<file path="src/rtl/millis_stopwatch.sv">
// millis_stopwatch: free-running millisecond elapsed-time counter.
// The CPU starts, stops and clears it through a byte-wide register port and
// reads the 16-bit count tear-free: reading the low byte latches the high
// byte into a shadow register, which is read back afterwards.
// Optional event capture is enabled by defining MILLIS_STOPWATCH_CAPTURE_EN.
module millis_stopwatch #(
  parameter logic [15:0] SHORT_COUNT_START = 16'd49999
) (
  input  logic       clk,
  input  logic       reset,
  input  logic [1:0] addr,
  input  logic [7:0] data_in,
  input  logic       write_en,
  input  logic       read_en,
  output logic [7:0] data_out,
  output logic       running,
  output logic       overflow,
  input  logic       capture_in
);

  logic [15:0] prescaler_q, prescaler_d;
  logic [15:0] msCount_q, msCount_d;
  logic [7:0]  shadowHi_q, shadowHi_d;
  logic [7:0]  dataOut_q, dataOut_d;
  logic        running_q, running_d;
  logic        overflow_q, overflow_d;

  logic ctrlWrite;
  logic startCmd;
  logic stopCmd;
  logic clearCmd;
  logic msTick;
  logic capturePending;
  logic unusedCtrlBits;

  assign ctrlWrite = write_en && (addr == 2'd0);
  assign startCmd  = ctrlWrite && data_in[0];
  assign stopCmd   = ctrlWrite && data_in[1];
  assign clearCmd  = ctrlWrite && data_in[2];
  assign msTick    = running_q && (prescaler_q == 16'd0);

  assign unusedCtrlBits = ^data_in[7:3];

`ifdef MILLIS_STOPWATCH_CAPTURE_EN
  logic        captureSync1_q;
  logic        captureSync2_q;
  logic        captureDelay_q;
  logic        captureEdge;
  logic [15:0] captureReg_q, captureReg_d;
  logic        capturePending_q, capturePending_d;

  assign captureEdge    = captureSync2_q && !captureDelay_q;
  assign capturePending = capturePending_q;

  // Synchronise the asynchronous event pin and keep one extra stage for edge detection
  always_ff @(posedge clk) begin
    if (reset) begin
      captureSync1_q <= 1'b0;
      captureSync2_q <= 1'b0;
      captureDelay_q <= 1'b0;
    end else begin
      captureSync1_q <= capture_in;
      captureSync2_q <= captureSync1_q;
      captureDelay_q <= captureSync2_q;
    end
  end

  // Snapshot the pre-tick count on a rising edge; an addr3 read clears pending unless a new edge lands
  always_comb begin
    captureReg_d     = captureReg_q;
    capturePending_d = capturePending_q;
    if (read_en && (addr == 2'd3)) begin
      capturePending_d = 1'b0;
    end
    if (captureEdge) begin
      captureReg_d     = msCount_q;
      capturePending_d = 1'b1;
    end
  end

  // Capture register and pending flag
  always_ff @(posedge clk) begin
    if (reset) begin
      captureReg_q     <= 16'd0;
      capturePending_q <= 1'b0;
    end else begin
      captureReg_q     <= captureReg_d;
      capturePending_q <= capturePending_d;
    end
  end
`else
  logic unusedCaptureIn;

  assign unusedCaptureIn = capture_in;
  assign capturePending  = 1'b0;
`endif

  // Counting and control: STOP freezes everything including a coincident tick, CLEAR beats the increment
  always_comb begin
    prescaler_d = prescaler_q;
    msCount_d   = msCount_q;
    overflow_d  = overflow_q;
    running_d   = running_q;

    if (running_q) begin
      prescaler_d = msTick ? SHORT_COUNT_START : (prescaler_q - 16'd1);
    end
    if (msTick) begin
      msCount_d = msCount_q + 16'd1;
      if (msCount_q == 16'hFFFF) begin
        overflow_d = 1'b1;
      end
    end

    if (stopCmd) begin
      running_d   = 1'b0;
      prescaler_d = prescaler_q;
      msCount_d   = msCount_q;
      overflow_d  = overflow_q;
    end else if (startCmd) begin
      running_d   = 1'b1;
      prescaler_d = SHORT_COUNT_START;
    end

    if (clearCmd) begin
      msCount_d   = 16'd0;
      prescaler_d = SHORT_COUNT_START;
      overflow_d  = 1'b0;
    end
  end

  // Read path: registered data, low-byte reads latch the matching high byte into the shadow
  always_comb begin
    dataOut_d  = dataOut_q;
    shadowHi_d = shadowHi_q;
    if (read_en) begin
      case (addr)
        2'd0: dataOut_d = {5'b0, overflow_q, capturePending, running_q};
        2'd1: begin
          dataOut_d  = msCount_q[7:0];
          shadowHi_d = msCount_q[15:8];
        end
        2'd2: dataOut_d = shadowHi_q;
        default: begin
`ifdef MILLIS_STOPWATCH_CAPTURE_EN
          dataOut_d  = captureReg_q[7:0];
          shadowHi_d = captureReg_q[15:8];
`else
          dataOut_d  = 8'h00;
`endif
        end
      endcase
    end
  end

  // Main state registers with synchronous reset
  always_ff @(posedge clk) begin
    if (reset) begin
      prescaler_q <= SHORT_COUNT_START;
      msCount_q   <= 16'd0;
      shadowHi_q  <= 8'd0;
      dataOut_q   <= 8'd0;
      running_q   <= 1'b0;
      overflow_q  <= 1'b0;
    end else begin
      prescaler_q <= prescaler_d;
      msCount_q   <= msCount_d;
      shadowHi_q  <= shadowHi_d;
      dataOut_q   <= dataOut_d;
      running_q   <= running_d;
      overflow_q  <= overflow_d;
    end
  end

  assign data_out = dataOut_q;
  assign running  = running_q;
  assign overflow = overflow_q;

endmodule

</file>
<file path="config.mk">
export PLATFORM = asap7
export DESIGN_NAME = millis_stopwatch
export DESIGN_NICKNAME = d
export VERILOG_FILES = /design/src/rtl/millis_stopwatch.sv
export SDC_FILE = /design/constraint.sdc
export NUM_CORES = 1
export LEC_CHECK = 0
export BUFFER_PORTS_ARGS = -buffer_cell BUFx3_ASAP7_75t_R
export CAP_MARGIN = 20
export CORE_ASPECT_RATIO = 0.9
export CORE_MARGIN = 3
export CORE_UTILIZATION = 53
export CORNER = BC
export DETAILED_ROUTE_END_ITERATION = 10
export PLACE_DENSITY = 0.77
export SKIP_CTS_REPAIR_TIMING = 1
export SYNTH_ARGS = -nofsm -noshare
export SYNTH_HDL_FRONTEND = slang
export SYNTH_SLANG_ARGS = --single-unit
export TNS_END_PERCENT = 1
</file>
<file path="constraint.sdc">
# times in ps, capacitances in fF
create_clock -name clk -period 196 [get_ports clk]
set_input_delay 9.8 -clock clk [delete_from_list [all_inputs] [get_ports clk]]
set_output_delay 9.8 -clock clk [all_outputs]
set_load 2 [all_outputs]
</file>
-- Yosys cells after proc, flatten, opt, wreduce, memory -nomap -nowiden
Index checks and enable logic that the tools add are counted.
- reductions and logical operators: 14
- $mul: 0
- $lt $le $gt $ge: 0
- shift-type cells: 0
- muxes and demuxes: 4
- add/sub/neg operators: 2
- bitwise operators: 1
- equality and inequality tests: 3
- divide/modulo/power cells: 0
- operators with widths (kind ; count):
    $mux 16 ; 3
    $pmux 8 s3 ; 1
    $add 16x1->16 const B ; 1
    $eq 16x16->1 const B ; 1
    $logic_not 16->1 ; 1
    $sub 16x1->16 const B ; 1
    $reduce_and 2->1 ; 3
    $logic_and 1x1->1 ; 5
    $reduce_or 2->1 ; 2
    $reduce_and 3->1 ; 1
    $eq 2x1->1 const B ; 1
    $eq 2x2->1 const B ; 1
    $logic_not 2->1 ; 1
    $reduce_bool 2->1 ; 1
    $not 1->1 ; 1
- ROM bits: 0
- logic and storage cells: 30
- memories: 0
- bits in registers: 50
- bits of input ports: 15
- bits in latches: 0
- bits in writable memories: 0

-- Depth between registers and ports, before layout
Gate-level depths: netlist of the first run.
- depth after elaboration: 5
- gate-level depth with buffers: 7
- gate-level depth less buffers: 5

-- Worst setup path before layout of the first run
OpenSTA, ideal clock, no wires.
- kind: register to register
- start point: register msCount_q[0]
- end point: register overflow_q (netlist: overflow)
- data arrival time: 196.1 ps
- clock period less this slack: 210.4 ps
- slack: -14.4 ps
- stages on the path, launching flop included: 7
- data required time: 181.7 ps
- library setup time: 14.3 ps
- buffers on the path: 1
- cells stage by stage: DFFHQNx1 -> OR5x1 -> OR2x2 -> OR4x1 -> BUFx6f -> OR5x1 -> AOI21x1
- longest elaborated chain between the ends: 2
- ends and longest elaborated chain (item ; RTL line ; text):
    start: declaration ; 22 ; logic [15:0] msCount_q, msCount_d;
    start signal: assignment ; 167 ; msCount_q <= msCount_d;
    $eq 16x16->1 ; 110 ; if (msCount_q == 16'hFFFF) begin
    $reduce_and 3->1 (no source line) ; - ;
    end signal: assignment ; 171 ; overflow_q <= overflow_d;
    end: declaration ; 26 ; logic overflow_q, overflow_d;
Every way passes these cells.
A chain may end at the register's enable or synchronous reset.

-- Final worst setup path of the first run
- start point: register msCount_q[2]
- end point: register msCount_q[14]
- longest elaborated chain between the ends: 1
- ends and longest elaborated chain (item ; RTL line ; text):
    $add 16x1->16 ; 109 ; msCount_d = msCount_q + 16'd1;
Every way passes these cells.

==> results of run 1 <==
-- tightest hold or removal path: stages --
cell and delay, ps:
BUFx3 11, AND2x2 15, AOI21x1 9, AND3x1 12
-- power by group through the flow --
stage / Combinational, mW / Clock [mW] / Sequential, mW
2_1_floorplan: 0.0492 / 0 / 0.411
3_3_place_gp: 0.0663 / 0 / 0.411
3_5_place_dp: 0.0670 / 0 / 0.411
4_1_cts: 0.0671 / 0.174 / 0.396
5_1_grt: 0.0763 / 0.183 / 0.396
6_report: 0.0725 / 0.172 / 0.396
-- flip-flops by register name, indices dropped and copies added, names as in the netlist --
register     count
data_out         8
shadowHi_q       8
msCount_q       16
prescaler_q     16
overflow         1
running          1
-- routing by layer --
metal	wire length, µm	share of wire
M6	0	0
M5	21	0.032
M2	274	0.42
M4	51	0.077
M7	0	0
M3	312	0.47
-- final cells by class --
| cell class | count | area [µm²] |
|---|---|---|
| clock buffers | 7 | 0.510 |
| well taps | 56 | 1.63 |
| repair buffers | 69 | 6.07 |
| clock inverters | 1 | 0.0729 |
| fillers | 336 | 21.7 |
| multi-input cells | 183 | 20.1 |
| flip-flops and latches | 50 | 14.6 |
| inverters | 24 | 1.05 |
-- final timing paths --
kind                                                 from                     endpoint  depth (start not counted)
worst max-delay path            msCount_q[2]$_SDFFE_PP0P_   msCount_q[14]$_SDFFE_PP0P_                          6
worst min-delay path                             write_en  prescaler_q[5]$_SDFFE_PP0P_                          4
worst max register to register  msCount_q[2]$_SDFFE_PP0P_   msCount_q[14]$_SDFFE_PP0P_                          6
worst min register to register      overflow$_SDFFE_PP0P_        overflow$_SDFFE_PP0P_                          1
-- cell families after synthesis --
family          after synthesis  share of synthesized area
flops                        50                      0.402
simple gates                113                      0.300
buf+inv                      35                     0.0534
compound gates               52                      0.165
xor+xnor                     18                     0.0795
-- cells in the final DEF, fill, tap and decap left out, types with 13 or more instances in the layout --
cell and n:
BUFx3 60, BUFx2 15, DFFHQNx1 50, OA211x2 17, AND2x2 17, AND4x1 13
NAND2x1 19, INVx1 24, XNOR2x2 13, AND3x1 21
-- per-stage QoR --
stage / utilization / std cells
floorplan: - / 268
global placement: 0.641 / 371
detailed placement: 0.641 / 371
CTS: 0.650 / 379
global route: 0.669 / 390
finish: 0.669 / 390
==> results.md, run 1 <==
- Final setup TNS: -36.7 ps
- Core Area: 65.7 µm²
- Grt ovf: 0
- Largest net degree at the start of global routing: 23
- Synth top area share: 0.402
- Final Hold Fails: 0
- Top Ports: 25
- Clock latency on the worst-skew pair: 42 ps
- Final wirelength: 660 µm
- First-pass GRT wire length: 1070 µm
- Placed instance area: 42.1 µm²
- H-tree lvl count: 2
- GR Util M2: 0.0943
- Final setup viols: 7
- Net count after synthesis: 283
- PwrDens: 14600 nW/µm²
- Synth unique cells: 29
- Worst path top cell family by delay: simple AND/OR/NAND/NOR gates
- CP Capture Type: flip-flop
- Nets: 348
- RSZ-0062 raised after global routing: yes
- Most common cell in the synthesized netlist: DFFHQNx1
- GR Util M3: 0.0730
- Worst min path class: input pin to flip-flop
- PortBufs: 18
- Clk slew on worst S/H paths: 33 ps
- Synth top cells by count: 50 x DFFHQNx1, 24 x INVx1, 22 x AND3x1
- Clock tree from TritonCTS: built
- Root Driver: BUFx2
- Antenna Cells: 0
- Cell area after synthesis: 36.3 µm²
- Worst Setup Path Type: flip-flop to flip-flop
- Worst setup margin: -8.52 ps
- Final ANT Viol Nets: 0
- Avg Inst Size Synth: 0.135 µm²
- Sequential Power Share: 0.618
- Most Crowded Layer GR: M2
- Area grow syn2layout: 21.2%
- Routed vias: 2593
- Post-DR wirelength/cell: 1.69 µm
- Slowest stage cell, crit path: OR5x1
- Asr flop ratio synth: 0
- Initial Utilization: 0.552
- Die Y: 13.9 µm
- Mapped Cells: 268
- Number of global-route vias before repair: 2394
- Crit-path max cell delay: 44 ps
- Synth top area cells: DFFHQNx1 40%, XNOR2x2 5.7%, OA211x2 5.5%, AND3x1 5.3%, NAND2x1 4.6%
- Pleak: 30.8 nW
- Status: finished with violations
- Failing checks: setup timing
- Vias per inst: 6.65
- R2R setup slack: -9 ps
- Seq/Total Area, Yosys: 0.402
- Worst VDD drop: 4.19 mV
- DIE WIDTH: 14.7 µm
- Critical Path RT: 229 ps
- Min cycle time layout: 205 ps
- Sw Share: 0.257
- Comb power frac: 0.113
- Drt first pass iters: 2
- GRT Overall Usage: 0.0394
- CP max FO: 5
- Worst-path cell chain: OR5x1, OR2x2, OR4x1, BUFx3, OR3x1, AOI21x1
- Worst Path Arrival: 237 ps
- Clock Power Share: 0.269
- Design Power: 0.640 mW
- Internal cell power: 0.476 mW
- Worst path bufs/invs: 1
- Gpl congestion: 0.555
- Area leader, netlist: DFFHQNx1
- Fin Hold WS: 1.68 ps
- Clock Skews: 4.71 ps
- GR Layer Usage M4: 0.0113
- Die area: 204 µm²
- Final max-slew violation count: 0
- FMAX: 4.89 GHz
- Cell row count: 28
- Max-cap violations: 0
- Top FF cell, synth: DFFHQNx1
- Switch Pwr: 0.164 mW
- Initial DRC Count: 27
- Slew headroom: 0.777
- Worst slew pin tran: 71.4 ps
- Worst setup SP type: flip-flop
- Design area: 44.0 µm²
- Layout cell share with drive strength beyond 1: 0.431
- HPWL after DPL: 511 µm
- CTS Buf Count: 5
- # DRC: 0
- Sink Count: 50
- CTS max path bufs: 2
- Synth Register Bits: 50
- Yosys Warn Count: 1
- Pre-CTS setup slack: -5.17 ps
- Final Cycle Share: 1.04
(Power assumes the default switching activity.)
==> run 2: changes to the inputs <==
--- a/config.mk
+++ b/config.mk
@@ -7,12 +7,14 @@
 export LEC_CHECK = 0
 export BUFFER_PORTS_ARGS = -buffer_cell BUFx3_ASAP7_75t_R
 export CAP_MARGIN = 20
+export CELL_PAD_IN_SITES_DETAIL_PLACEMENT = 0
+export CELL_PAD_IN_SITES_GLOBAL_PLACEMENT = 2
 export CORE_ASPECT_RATIO = 0.9
 export CORE_MARGIN = 3
-export CORE_UTILIZATION = 53
+export CORE_UTILIZATION = 36
 export CORNER = BC
 export DETAILED_ROUTE_END_ITERATION = 10
-export PLACE_DENSITY = 0.77
+export PLACE_DENSITY_LB_ADDON = 0.1
 export SKIP_CTS_REPAIR_TIMING = 1
 export SYNTH_ARGS = -nofsm -noshare
 export SYNTH_HDL_FRONTEND = slang
==> results.md, run 2 (synthesis results as in run 1) <==
- Status: finished with violations
- Failing checks: setup timing
- Routed vias: 2574 (-0.73%)
- CTS Buf Count: 5 (unchanged)
- Vias per inst: 6.39 (-3.9%)
- Pleak: 31.2 nW (+1.2%)
- Clock latency on the worst-skew pair: 43 ps (about the same)
- GRT Overall Usage: 0.0338 (-0.00558)
- Nets: 350 (+0.57%)
- H-tree lvl count: 2 (unchanged)
- Clk slew on worst S/H paths: 35 ps (+2 ps)
- Initial DRC Count: 37 (+37%)
- Grt ovf: 0 (unchanged)
- Post-DR wirelength/cell: 1.83 µm (+8.1%)
- # DRC: 0 (unchanged)
- Critical Path RT: 226 ps (-2 ps)
- Clock Skews: 5.41 ps (+0.697 ps)
- Drt first pass iters: 2 (unchanged)
- Post-layout util: 0.459 (-0.210)
- Worst setup margin: -5.05 ps (+3.47 ps)
- Final wirelength: 737 µm (+12%)
- Placed cell count: 387 (+4.3%)
- Sink Count: 50 (unchanged)
- PortBufs: 18 (unchanged)
- Most used cell, CP: OR5x1
- Final ANT Viol Nets: 0 (unchanged)
- Most common cell after layout, fill and taps aside: BUFx3
- CTS max path bufs: 2 (unchanged)
- First-pass GRT wire length: 1140 µm (+6.4%)
- Die area: 258 µm² (+26%)
- Top Ports: 25 (unchanged)
- Crit-path max cell delay: 43 ps (-2 ps)
- Area grow syn2layout: 22.3%
- PwrDens: 14500 nW/µm² (-0.60%)
- Worst Setup Path Type: flip-flop to flip-flop
- Antenna Cells: 0 (unchanged)
- HPWL after DPL: 579 µm (+13%)
- Design Power: 0.642 mW (+0.29%)
- Root Driver: BUFx2
- Core Area: 96.7 µm² (+47%)
- Layout cell share with drive strength beyond 1: 0.436 (+0.00468)
- Min cycle time layout: 201 ps (-3.47 ps)
- Worst setup SP type: flip-flop
- Most frequent cells in the layout: 62 x BUFx3, 50 x DFFHQNx1, 24 x INVx1
- Slowest stage cell, crit path: DFFHQNx1
- RSZ-0062 raised after global routing: yes
- Worst min path class: input pin to flip-flop
- Number of global-route vias before repair: 2286 (-4.5%)
- Pre-CTS setup slack: -8.51 ps (-3.34 ps)
- Final Hold Fails: 0 (unchanged)
- Final Cycle Share: 1.03 (-0.0177)
- Number of fill cells: 507 (+51%)
- Final max-slew violation count: 0 (unchanged)
- Gpl congestion: 0.522 (-5.8%)
- Largest registers: msCount_q (16), prescaler_q (16)
- Design area: 44.4 µm² (+0.89%)
- CP Capture Type: flip-flop
- R2R setup slack: -5 ps (+3 ps)
- Final setup viols: 6 (-1)
- Placed instance area: 42.9 µm² (+1.9%)
- Worst-path cell chain: OR5x1, OR2x2, OR4x2, OR5x1, AOI21x1
- Clock tree from TritonCTS: built
- Initial Utilization: 0.376 (-0.177)
- Max-cap violations: 0 (unchanged)
- Largest net degree at the start of global routing: 17 (-26%)
- DIE WIDTH: 16.6 µm (+13%)
- Non-Filler Instances: 403 (+3.3%)
- Die Y: 15.5 µm (+12%)
- Cell row count: 34 (+21%)
- Worst Path Arrival: 231 ps (-6 ps)
- Slew headroom: 0.763 (-0.0136)
- Worst slew pin tran: 75.8 ps (+4.37 ps)
- Worst VDD drop: 4.37 mV (+4.2%)
- FMAX: 4.97 GHz (+1.7%)
- CP max FO: 6 (+1)
==> run 2: cell types whose count changed in the layout (fill, tap and decap cells not counted) <==
cell,previous run,this run
BUFx12,1,0
BUFx6f,0,2
OR4x2,1,2
AND3x4,1,0
BUFx4f,0,1
BUFx2,15,12
AND3x2,0,1
OR4x1,6,5
BUFx3,60,62
==> run 2: final timing paths <==
path                                                 from               endpoint  cells after the start
worst min-delay path                           data_in[1]   running$_SDFFE_PP0P_                      4
worst max register to register  msCount_q[2]$_SDFFE_PP0P_  overflow$_SDFFE_PP0P_                      5
worst min register to register      overflow$_SDFFE_PP0P_  overflow$_SDFFE_PP0P_                      1
worst max-delay path            msCount_q[2]$_SDFFE_PP0P_  overflow$_SDFFE_PP0P_                      5
==> run 2: layout make-up <==
cell class / count / area [µm²] / share of cell area
Clock inverter: 1 / 0.0729 / 0.00164
Inverter: 24 / 1.05 / 0.0236
Tap cell: 68 / 1.98 / 0.0447
Clock buffer: 6 / 0.481 / 0.0108
Timing Repair Buffer: 71 / 6.23 / 0.140
Multi-Input combinational cell: 183 / 20.0 / 0.451
Sequential cell: 50 / 14.6 / 0.328
==> run 2: routing by layer <==
layer | vias to the layer above | track usage | wire [µm]
M2 | 1414 | 0.0933 | 391
M4 | 12 | 0.00911 | 29
M1 | 1079 | - | -
M7 | - | 0 | 0
M6 | 0 | 0 | 0
M3 | 69 | 0.0551 | 307
M5 | 0 | 0.00686 | 9
==> run 2: power by group <==
group          internal [mW]  switching (mW)  total [mW]
Sequential             0.391         0.00499       0.396
Combinational         0.0334          0.0382      0.0716
Clock                 0.0503           0.125       0.175
Total                  0.475           0.168       0.642
==> run 2: critical path: cells and delay by family (launching register included) <==
kind	cells	cell delay (ps)
AOI/OAI and AO/OA	1	10
and+or+nand+nor	4	134
DFF	1	43
==> run 2: stage by stage <==
stage | hold slack (ps) | setup TNS (ps)
global route | 6.24 | -43.7
CTS | -26.1 | -60.2
detailed placement | 22.0 | -45.7
global placement | 21.9 | -42.0
floorplan | 5.06 | -49.5
finish | 7.87 | -23.8
==> run 3: changes to the inputs <==
--- a/config.mk
+++ b/config.mk
@@ -11,10 +11,11 @@
 export CELL_PAD_IN_SITES_GLOBAL_PLACEMENT = 2
 export CORE_ASPECT_RATIO = 0.9
 export CORE_MARGIN = 3
-export CORE_UTILIZATION = 36
+export CORE_UTILIZATION = 40
 export CORNER = BC
 export DETAILED_ROUTE_END_ITERATION = 10
 export PLACE_DENSITY_LB_ADDON = 0.1
+export RECOVER_POWER = 50
 export SKIP_CTS_REPAIR_TIMING = 1
 export SYNTH_ARGS = -nofsm -noshare
 export SYNTH_HDL_FRONTEND = slang
==> constraint.sdc (replaced) <==
# times in ps, capacitances in fF
create_clock -name clk -period 190 [get_ports clk]
set_input_delay 9.5 -clock clk [delete_from_list [all_inputs] [get_ports clk]]
set_output_delay 9.5 -clock clk [all_outputs]
set_load 2 [all_outputs]
==> results.md, run 3 (synthesis results as in run 1) <==
- Status: finished with violations
- Failing checks: setup timing
- CP max FO: 6 (unchanged)
- Largest registers: msCount_q (16), prescaler_q (16)
- Fin Hold WS: 7.15 ps (-0.724 ps)
- Hold depth: 4 (unchanged)
- PwrDens: 15400 nW/µm² (+6.2%)
- Routed vias: 2593 (+0.74%)
- Reg2Reg Depth: 6 (+1)
- Sequential Power Share: 0.596 (-0.020)
- Most frequent cells in the layout: 60 x BUFx3, 50 x DFFHQNx1, 24 x INVx1
- Final wirelength: 711 µm (-3.5%)
- Sw Share: 0.253 (-0.00801)
- Sink Count: 50 (unchanged)
- Gpl congestion: 0.539 (+3.3%)
- R2R setup slack: -15 ps (-10 ps)
- Root Driver: BUFx2
- CP Capture Type: flip-flop
- Initial DRC Count: 91 (+150%)
- Final setup TNS: -103 ps (-79.4 ps)
- Clock tree from TritonCTS: built
- Antenna Cells: 0 (unchanged)
- Comb power frac: 0.108 (-0.004)
- First-pass GRT wire length: 1130 µm (-1.1%)
- Clock Skews: 4.83 ps (-0.586 ps)
- Initial Utilization: 0.421 (+0.0450)
- Clock Power Share: 0.296 (+0.024)
- GRT Overall Usage: 0.0355 (+0.00165)
- Die Y: 15.0 µm (-3.1%)
- Clk slew on worst S/H paths: 34 ps (about the same)
- Worst min path class: input pin to flip-flop
- Die area: 241 µm² (-6.3%)
- Pleak: 31.3 nW (+0.43%)
- # DRC: 0 (unchanged)
- Critical Path RT: 224 ps (-3 ps)
- Number of fill cells: 462 (-8.9%)
- Largest net degree at the start of global routing: 24 (+7)
- Final setup viols: 10 (+4)
- Worst setup SP type: flip-flop
- Min cycle time layout: 205 ps (+4.17 ps)
- Top Ports: 25 (unchanged)
- Worst Path Arrival: 239 ps (+7 ps)
- PortBufs: 18 (unchanged)
- Post-DR wirelength/cell: 1.78 µm (-2.8%)
- Slew headroom: 0.771 (+0.00789)
- Max-cap violations: 0 (unchanged)
- Internal cell power: 0.512 mW (+7.8%)
- CTS Buf Count: 5 (unchanged)
- H-tree lvl count: 2 (unchanged)
- RSZ-0062 raised after global routing: yes
- Worst VDD drop: 3.81 mV (-13%)
- Drt first pass iters: 3 (+1)
- Nets: 350 (unchanged)
- HPWL after DPL: 552 µm (-4.6%)
- Placed instance area: 43.1 µm² (+0.27%)
- Vias per inst: 6.48 (+1.5%)
- Area grow syn2layout: 22.8%
- CTS max path bufs: 2 (unchanged)
- Final Hold Fails: 0 (unchanged)
- Final max-slew violation count: 0 (unchanged)
- Cell row count: 32 (-5.9%)
- DIE WIDTH: 16.0 µm (-3.3%)
- Most common cell after layout, fill and taps aside: BUFx3
- Grt ovf: 0 (unchanged)
- Worst Setup Path Type: flip-flop to flip-flop
- Final Cycle Share: 1.08 (+0.0544)
- Non-Filler Instances: 400 (-0.74%)
- Worst slew pin tran: 73.3 ps (-2.52 ps)
- Worst setup margin: -15.2 ps (-10.2 ps)
- Clock latency on the worst-skew pair: 43 ps (about the same)
- Number of global-route vias before repair: 2279 (-0.31%)
- Layout cell share with drive strength beyond 1: 0.438 (+0.00168)
- Switch Pwr: 0.173 mW (+3.4%)
- Final ANT Viol Nets: 0 (unchanged)
- Design area: 44.6 µm² (+0.43%)
- Placed cell count: 385 (-0.52%)
- Core Area: 86.3 µm² (-11%)
- FMAX: 4.87 GHz (-2.0%)
-- run 3: area by class of cell --
cell class / instances / area (µm²) / area share
inverter: 24 / 1.05 / 0.0235
multi-input combinational: 183 / 20.1 / 0.451
timing repair buffer: 71 / 6.27 / 0.141
clock buffer: 8 / 0.714 / 0.0160
sequential: 50 / 14.6 / 0.327
tap: 64 / 1.87 / 0.0419
-- run 3: critical path, cell delays in order (launching register included) --
cell and delay [ps]:
DFFHQNx1 43, OR5x1 46, OR2x2 23, OR4x2 36, BUFx6f 19, OAI21x1 8, OA211x2 20
-- run 3: worst paths after layout --
check                               end                 startpoint
max reg2reg  msCount_q[12]$_SDFFE_PP0P_  msCount_q[4]$_SDFFE_PP0P_
min reg2reg       overflow$_SDFFE_PP0P_      overflow$_SDFFE_PP0P_
min                running$_SDFFE_PP0P_                   write_en
max          msCount_q[12]$_SDFFE_PP0P_  msCount_q[4]$_SDFFE_PP0P_
-- run 3: power by group through the flow --
stage                     logic [mW]  registers [mW]  clock network (mW)
after floorplan               0.0508           0.424                   0
after global routing          0.0786           0.409               0.217
after global placement        0.0719           0.424                   0
final                         0.0743           0.408               0.203
after CTS                     0.0720           0.408               0.206
after detailed placement      0.0718           0.424                   0
-- run 3: per-layer routing --
| metal | GRT usage | up-vias | wire [µm] |
|---|---|---|---|
| M1 | - | 1080 | - |
| M2 | 0.0946 | 1406 | 362 |
| M3 | 0.0601 | 94 | 296 |
| M4 | 0.00910 | 13 | 42 |
| M5 | 0.00789 | 0 | 10 |
| M6 | 0 | 0 | 0 |
| M7 | 0 | - | 0 |
-- run 3: metrics by stage --
stage | setup slack [ps] | utilization | total power, mW
floorplan | -15.5 | - | 0.475
global route | -18.8 | 0.517 | 0.704
finish | -15.2 | 0.517 | 0.685
detailed placement | -14.6 | 0.499 | 0.495
CTS | -16.3 | 0.507 | 0.687
global placement | -12.6 | 0.499 | 0.496
